## src/rtl/kmeans_pkg.sv

```systemverilog
// kmeans_pkg: constants, typedefs and helpers shared by the k-means datapath,
// the control FSM and the distance stage.
package kmeans_pkg;

    localparam int K  = 4;        // number of clusters (power of two)
    localparam int DW = 8;        // coordinate width per dimension
    localparam int N  = 128;      // points per iteration
    localparam int CW = 8;        // count width, holds N
    localparam int SW = DW + CW;  // sum width, cannot overflow for 2^CW-1 samples
    localparam int KW = $clog2(K);

    typedef logic [KW-1:0] cid_t;
    typedef logic [DW-1:0] coord_t;
    typedef logic [SW-1:0] sum_t;
    typedef logic [CW-1:0] cnt_t;

    // Largest per-axis movement that still counts as converged.
    localparam coord_t TH      = coord_t'(0);
    localparam cnt_t   CNT_MAX = '1;

    function automatic coord_t abs_diff(input coord_t a, input coord_t b);
        return (a > b) ? (a - b) : (b - a);
    endfunction

endpackage

```

## src/rtl/kmeans_div.sv

```systemverilog
// kmeans_div: combinational unsigned sum/count divider producing one centroid
// coordinate. A zero count yields 0; the caller keeps the old centroid then.
// Build option: KMEANS_ROUND_EN selects round-half-up instead of floor.
module kmeans_div
    import kmeans_pkg::*;
(
    input  logic [SW-1:0] num,
    input  logic [CW-1:0] den,
    output logic [DW-1:0] quo
);

    logic [SW:0] dividend;
    logic [SW:0] q_full;

    // Divide with optional half-count bias, then clamp into coordinate range.
    always_comb begin
        dividend = {1'b0, num};
`ifdef KMEANS_ROUND_EN
        dividend = dividend + (SW+1)'(den >> 1);
`endif
        if (den == '0) begin
            q_full = '0;
        end else begin
            q_full = dividend / (SW+1)'(den);
        end
        // With floor division the mean never exceeds the max coordinate, so
        // the clamp only matters for the rounded variant.
        if (q_full > (SW+1)'({DW{1'b1}})) begin
            quo = '1;
        end else begin
            quo = q_full[DW-1:0];
        end
    end

endmodule

```

## src/rtl/kmeans_centroid_update.sv

```systemverilog
// kmeans_centroid_update: per-cluster sum/count accumulation, mean update,
// convergence flag and centroid registers for the k-means engine.
// Build option: KMEANS_ROUND_EN (round-half-up means, see kmeans_div).
module kmeans_centroid_update
    import kmeans_pkg::*;
(
    input  logic            clk,
    input  logic            rst,
    input  logic            init_we,
    input  logic [KW-1:0]   init_idx,
    input  logic [DW-1:0]   init_x,
    input  logic [DW-1:0]   init_y,
    input  logic            valid,
    input  logic [DW-1:0]   px,
    input  logic [DW-1:0]   py,
    input  logic [KW-1:0]   cluster_id,
    input  logic            compute_mean,
    input  logic            clear_acc,
    output logic [K*DW-1:0] cx_flat,
    output logic [K*DW-1:0] cy_flat,
    output logic            converged,
    output logic [7:0]      iter_count,
    output logic            acc_ovf
);

    sum_t   sum_x [K];
    sum_t   sum_y [K];
    cnt_t   cnt   [K];
    coord_t cx    [K];
    coord_t cy    [K];

    coord_t qx    [K];
    coord_t qy    [K];
    coord_t nx    [K];
    coord_t ny    [K];
    logic   all_close;

    for (genvar g = 0; g < K; g++) begin : g_clu
        kmeans_div u_div_x (.num(sum_x[g]), .den(cnt[g]), .quo(qx[g]));
        kmeans_div u_div_y (.num(sum_y[g]), .den(cnt[g]), .quo(qy[g]));
        assign cx_flat[g*DW +: DW] = cx[g];
        assign cy_flat[g*DW +: DW] = cy[g];
    end

    // Candidate centroids (empty clusters keep theirs) and movement check.
    always_comb begin
        all_close = 1'b1;
        for (int i = 0; i < K; i++) begin
            nx[i] = (cnt[i] == '0) ? cx[i] : qx[i];
            ny[i] = (cnt[i] == '0) ? cy[i] : qy[i];
            if ((abs_diff(nx[i], cx[i]) > TH) || (abs_diff(ny[i], cy[i]) > TH)) begin
                all_close = 1'b0;
            end
        end
    end

    // Prioritised state update: rst > init_we > compute_mean > clear_acc > valid.
    always_ff @(posedge clk) begin
        if (rst) begin
            for (int i = 0; i < K; i++) begin
                sum_x[i] <= '0;
                sum_y[i] <= '0;
                cnt[i]   <= '0;
                cx[i]    <= '0;
                cy[i]    <= '0;
            end
            converged  <= 1'b0;
            iter_count <= '0;
            acc_ovf    <= 1'b0;
        end else if (init_we) begin
            cx[init_idx] <= init_x;
            cy[init_idx] <= init_y;
            for (int i = 0; i < K; i++) begin
                sum_x[i] <= '0;
                sum_y[i] <= '0;
                cnt[i]   <= '0;
            end
            converged  <= 1'b0;
            iter_count <= '0;
            acc_ovf    <= 1'b0;
        end else if (compute_mean) begin
            // Accumulators are cleared here so the next iteration starts clean.
            for (int i = 0; i < K; i++) begin
                cx[i]    <= nx[i];
                cy[i]    <= ny[i];
                sum_x[i] <= '0;
                sum_y[i] <= '0;
                cnt[i]   <= '0;
            end
            converged <= all_close;
            if (iter_count != 8'hFF) begin
                iter_count <= iter_count + 8'd1;
            end
        end else if (clear_acc) begin
            for (int i = 0; i < K; i++) begin
                sum_x[i] <= '0;
                sum_y[i] <= '0;
                cnt[i]   <= '0;
            end
        end else if (valid) begin
            if (cnt[cluster_id] == CNT_MAX) begin
                acc_ovf <= 1'b1;
            end else begin
                sum_x[cluster_id] <= sum_x[cluster_id] + sum_t'(px);
                sum_y[cluster_id] <= sum_y[cluster_id] + sum_t'(py);
                cnt[cluster_id]   <= cnt[cluster_id] + cnt_t'(1);
            end
        end
    end

endmodule

```

## config.mk

```make
export PLATFORM = ihp-sg13g2
export DESIGN_NAME = kmeans_centroid_update
export DESIGN_NICKNAME = d
export VERILOG_FILES = /design/src/rtl/kmeans_pkg.sv /design/src/rtl/kmeans_div.sv /design/src/rtl/kmeans_centroid_update.sv
export SDC_FILE = /design/constraint.sdc
export NUM_CORES = 2
export LEC_CHECK = 0
export ABC_CLOCK_PERIOD_IN_PS = 13000
export BUFFER_PORTS_ARGS = -buffer_cell sg13g2_buf_2
export CAP_MARGIN = 20
export CORE_MARGIN = 20
export CORE_UTILIZATION = 30
export CTS_CLUSTER_DIAMETER = 200
export CTS_CLUSTER_SIZE = 4
export DETAILED_ROUTE_END_ITERATION = 16
export SLEW_MARGIN = 0
export SYNTH_ARGS = -nofsm -noshare
export SYNTH_HDL_FRONTEND = slang
export SYNTH_SLANG_ARGS = --single-unit
```

## constraint.sdc

```tcl
create_clock -name clk -period 13 [get_ports clk]
set_input_delay 1.3 -clock clk [delete_from_list [all_inputs] [get_ports clk]]
set_output_delay 1.3 -clock clk [all_outputs]
set_load 0.05 [all_outputs]
```

# Word-level counts from Yosys, hierarchy flattened
# Memory sizes are Yosys's and may differ from the RTL's.
# Cells that the tools add are included.
[totals]
n_memories = 5
latch_bits = 0
romBits = 0
output_inout_bits = 74
regBits = 10
ram_bits = 224
[classes]
n_shift = 0
n_eq_ne = 2
mul = 0
addsub = 20
mux = 116
n_reduce_logical = 16
order_cmp = 24
n_bitwise = 46
div_mod_pow = 8
[memory_table]
columns = ["name", "words", "width", "read_ports", "rd_clocked_by_memory_dff", "wr", "line_no", "source"]
rows = [
  ["sum_x", 4, 16, 5, 0, 4, "kmeans_centroid_update.sv:26", "sum_t sum_x [K];"],
  ["sum_y", 4, 16, 5, 0, 4, "kmeans_centroid_update.sv:27", "sum_t sum_y [K];"],
  ["cnt", 4, 8, 5, 0, 4, "kmeans_centroid_update.sv:28", "cnt_t cnt [K];"],
  ["cx", 4, 8, 4, 0, 4, "kmeans_centroid_update.sv:29", "coord_t cx [K];"],
  ["cy", 4, 8, 4, 0, 4, "kmeans_centroid_update.sv:30", "coord_t cy [K];"],
]
[op_table]
columns = ["operator", "n"]
rows = [
  ["$mux W16", 26],
  ["$mux W8", 47],
  ["$div A16 B8 Y17", 8],
  ["$gt A17 B8 Y1 const B", 8],
  ["$mux W17", 8],
  ["$sub A8 B8 Y8", 16],
  ["$gt A8 B1 Y1 const B", 8],
  ["$gt A8 B8 Y1", 8],
  ["$or A1 B1 Y1", 44],
  ["$add A16 B8 Y16", 2],
  ["$logic_not A8 Y1", 4],
  ["$reduce_or A16 Y1", 2],
  ["$mux W1", 30],
  ["$reduce_or A8 Y1", 3],
  ["$add A8 B1 Y8 const B", 2],
  ["$mux W2", 5],
  ["$eq A8 B8 Y1 const B", 1],
  ["$ne A8 B8 Y1 const B", 1],
  ["$logic_or A1 B1 Y1", 4],
  ["$reduce_and A4 Y1", 1],
  ["$not A1 Y1", 2],
  ["$reduce_and A2 Y1", 1],
  ["$reduce_or A2 Y1", 1],
]

# Longest topological paths before layout
# An unclocked memory read counts as a cell.
[logic_depth]
depth_word = 14
ltp_mapped = 136
ltp_nobuf = 93

# Hierarchy
# Synthesis repeated with hierarchy kept, for this count alone.
[hier_totals]
cells_unflattened = 14614
hier_area_um2 = 161830.7
[modules_own_cells]
columns = ["module", "instances", "cells_each", "area_per_inst_um2"]
rows = [
  ["kmeans_div", 8, 1650, 17251.5],
  ["kmeans_centroid_update", 1, 1414, 23818.4],
]

# Worst setup path after synthesis
# No wires, ideal clock.
[synth_path]
path_kind = "flip-flop to flip-flop"
startpoint = "memory cnt[1][6] in the netlist's numbering"
endpoint = "register converged"
setup_slack_ps = -716
stages_incl_launch_ff = 130
setup_time_ps = 129
arrival_time_ps = 13588
n_path_buf = 38
cell_sequence = "dfrbpq_1 > buf_8 > or4_1 > buf_8 > nor3_2 > buf_8 > mux2_1 > nor4_1 > a21oi_2 > buf_4 > a221oi_1 > buf_8 > o21ai_1 > a221oi_1 > buf_4 > a21o_1 > buf_2 > a221oi_1 > [... 94 more ...] > a21o_1 > o21ai_1 > a21oi_1 > a21oi_2 > nor2_2 > o21ai_1 > buf_8 > and3_1 > xnor2_1 > o21ai_1 > a21oi_1 > a221oi_1 > a21oi_2 > a221oi_1 > nand4_1 > nor4_1 > nand3b_1 > o21ai_1"
[synth_lines]
columns = ["item", "line_no", "source"]
rows = [
  ["start: declaration", "kmeans_centroid_update.sv:28", ""],
  ["end signal: assignment", "kmeans_centroid_update.sv:90", "converged <= all_close;"],
  ["end: declaration", "kmeans_centroid_update.sv:21", "output logic converged,"],
]

==> results.yml <==
setup_path:
  critPathSlowestCell: "or4_1"
  start_kind: "flip-flop"
  path_class: "flip-flop to flip-flop"
  crit_top_cell: "buf_1"
  critPathArrivalTime_ps: 14860
  critPathMaxStageDelay_ps: 320
  cp_max_fo: 8
  crit_path_end_kind: "flip-flop"
  crit_required_ps: 13180
synth:
  synth.most_common_cell: "o21ai_1"
  synth_seq_area_share_pct: 8.14
  yosysWarnings: 1
  synth.area.top_cells: "o21ai_1 8.6%, dfrbpq_1 8.1%, xnor2_1 8.0%"
  yosys-top-cells-count: "1335 x o21ai_1, 1262 x nand2_1, 1146 x nor2_1, 910 x a21oi_1, 775 x xnor2_1"
  yosysTopAreaCellShare_pct: 8.60
  mappedNetlistArea_sq_mm: 0.141
  synth_seq_cells: 234
  syn_inst: 12500
  yosysTopAreaCell: "o21ai_1"
  syn_avg_cell_area_sq_um: 11.2
  ys.flop_type: "dfrbpq_1"
  ys_types: 48
power:
  internal_power_mw: 1.96
  p_sw_share_pct: 19.1
  p_per_area_mw_per_mm2: 14.9
  p_comb_share_pct: 7.6
  sequentialPowerShare_pct: 41.0
  ir_worst_vdd_mv: 1.77
  p_clk_share_pct: 51.3
  p_switching_mw: 0.469
  leakage_nw: 19500
place:
  place_hpwl_mm: 359
  gp_congestion: 0.568
  post-place-ws_ps: -1380
  portBuffers: 115
  place_inst: 15300
die:
  tap_cells: 0
  rows: 180
  core_sq_mm: 0.466
  initial_utilization_pct: 30.2
  pin_count: 116
  fp.dieH_um: 725
  die-area_sq_mm: 0.526
  die_w_um: 725
route:
  via_per_inst: 6.40
  final_antenna_net_count: 0
  dr.first_iter.drc_count: 9117
  wire_per_inst_um: 27.3
  drc: 0
  vias: 104000
  drt_wl_total_mm: 444
  firstDrtPassIters: 6
sta:
  setup_violations: 12
  clock_skew_ps: 19.7
  period_minus_slack_ps: 14680
  rsz0062_at_grt: "true"
  slew_viol_final: 0
  setup_tns_ps: -9420
  drv_fanout: 1
  report.final.hold_viol_count: 0
  max_freq_ghz: 0.0681
  layout_setup_ws_ps: -1680
  worst_pin_slew_ps: 719
  maxSlewHeadroom_pct: 71.3
  fin_crit_sh_pct: 113
clocking:
  root_buffer: "buf_16"
  clockBufferDepth: 3
  clkLatencyLatePin_ps: 330
  cts_made_buffers: 76
  cts_sinks: 234
  ctsHoldBuffers: 0
  clk_pin_slew_ps: 20
  cts_tree: "built"
  htreeDepth: 4
worst_hold_path:
  hp-class: "flip-flop to flip-flop"
global_routing:
  grt_start_max_net_pins: 17
  antenna_found_initial: 10
  grt_pass1_wl_mm: 650
  grt_usage_pct: 10.2
  grt_pass1_vias: 93600
  overflow: 0
layout:
  final_layout_size_suffix_gt1_share_pct: 8.74
  area_delta_synth_final_pct: 16.6
  nFillCells: 31500
  final_cells: 16200
  nets: 16300
status:
  status: "complete, but fails checks"
  violations: "fanout limit, setup timing"
run:
  maxCapViolCount: 0
==> flip-flops by register name (all words and copies together) (netlist names) <==
signal and cells:
acc_ovf 1, cx 32, iter_count 8, converged 1, cy 32, cnt 32
sum_x 64, sum_y 64
==> cell families after synthesis <==
group                     Yosys count  synth area share (%)
AOI/OAI and AO/OA                3299                  24.2
xor gates and xnor gates          913                  9.41
buffers and inverters            2426                  20.2
DFF                               234                  8.14
muxes                             240                  3.66
other                               1               0.00515
and+or+nand+nor                  5422                  34.4
==> per-stage QoR <==
step	instance area (sq um)	utilization (%)	total power, mW	hold slack, ps
global route	164000	35.3	2.47	333
floorplan	143000	-	1.13	274
finish	164000	35.3	2.45	319
global placement	151000	32.4	1.18	298
detailed placement	151000	32.4	1.18	312
CTS	159000	34.1	2.41	317
==> cells in the final DEF, fill, tap and decap left out, drive strengths merged, types with 262 or more instances in the layout <==
master	synthesis	layout
a22oi	262	262
nand2	1283	1283
nor2	1169	1169
o21ai	1335	1335
a21oi	965	965
nand3	686	686
xnor2	775	775
nor3	422	422
inv	380	381
and2	346	346
a221oi	376	376
buf	2045	5502
a21o	361	361
==> per-layer routing <==
layer	up-vias	track usage, %	routed length, um
Metal1	50200	-	-
Metal2	47100	23.2	193000
Metal3	6365	16.7	195000
Metal4	267	1.35	52100
Metal5	-	0.152	3950
==> area by class of cell <==
| cell class | count | area [sq um] | share of cell area, % |
|---|---|---|---|
| multi-input combinational | 9874 | 103000 | 62.7 |
| timing repair buffer | 5421 | 42100 | 25.6 |
| sequential | 234 | 11500 | 7.01 |
| clock buffer | 81 | 3670 | 2.24 |
| inverter | 380 | 2170 | 1.32 |
| tie | 234 | 1700 | 1.03 |
| clock inverter | 1 | 7.26 | 0.00442 |
| antenna | 1 | 5.44 | 0.00332 |
==> worst max-delay path, delay by kind of cell, from the launching register on <==
| family | cells | cell delay [ps] |
|---|---|---|
| flip-flops | 1 | 190 |
| AND/OR/NAND/NOR | 31 | 3830 |
| AO/OA/AOI/OAI | 45 | 6090 |
| buffers and inverters | 36 | 2890 |
| XOR/XNOR | 8 | 1240 |
| multiplexers | 2 | 270 |
==> repair_timing <==
action | CTS | global route
setup buffers | 476 | 449
endpoints found under the setup margin | 14 | 21
gates resized for setup | 183 | 491
pin swaps | 349 | 758
==> power groups by stage <==
stage	clock network (mW)	registers [mW]	logic [mW]
2_1_floorplan	0	1.01	0.115
3_3_place_gp	0	1.01	0.173
3_5_place_dp	0	1.01	0.175
4_1_cts	1.23	1.00	0.178
5_1_grt	1.27	1.00	0.199
6_report	1.26	1.00	0.187
==> path summary, 6_finish.rpt <==
kind	from	to	slack (ps)	depth (start not counted)
worst max-delay path	cnt[1][4]	converged	-1680	122
worst min-delay path	sum_y[1][9]	sum_y[1][9]	320	2
worst max register to register	cnt[1][4]	converged	-1680	122
worst min register to register	sum_y[1][9]	sum_y[1][9]	320	2
No activity file was read; power rests on OpenSTA's default activity.
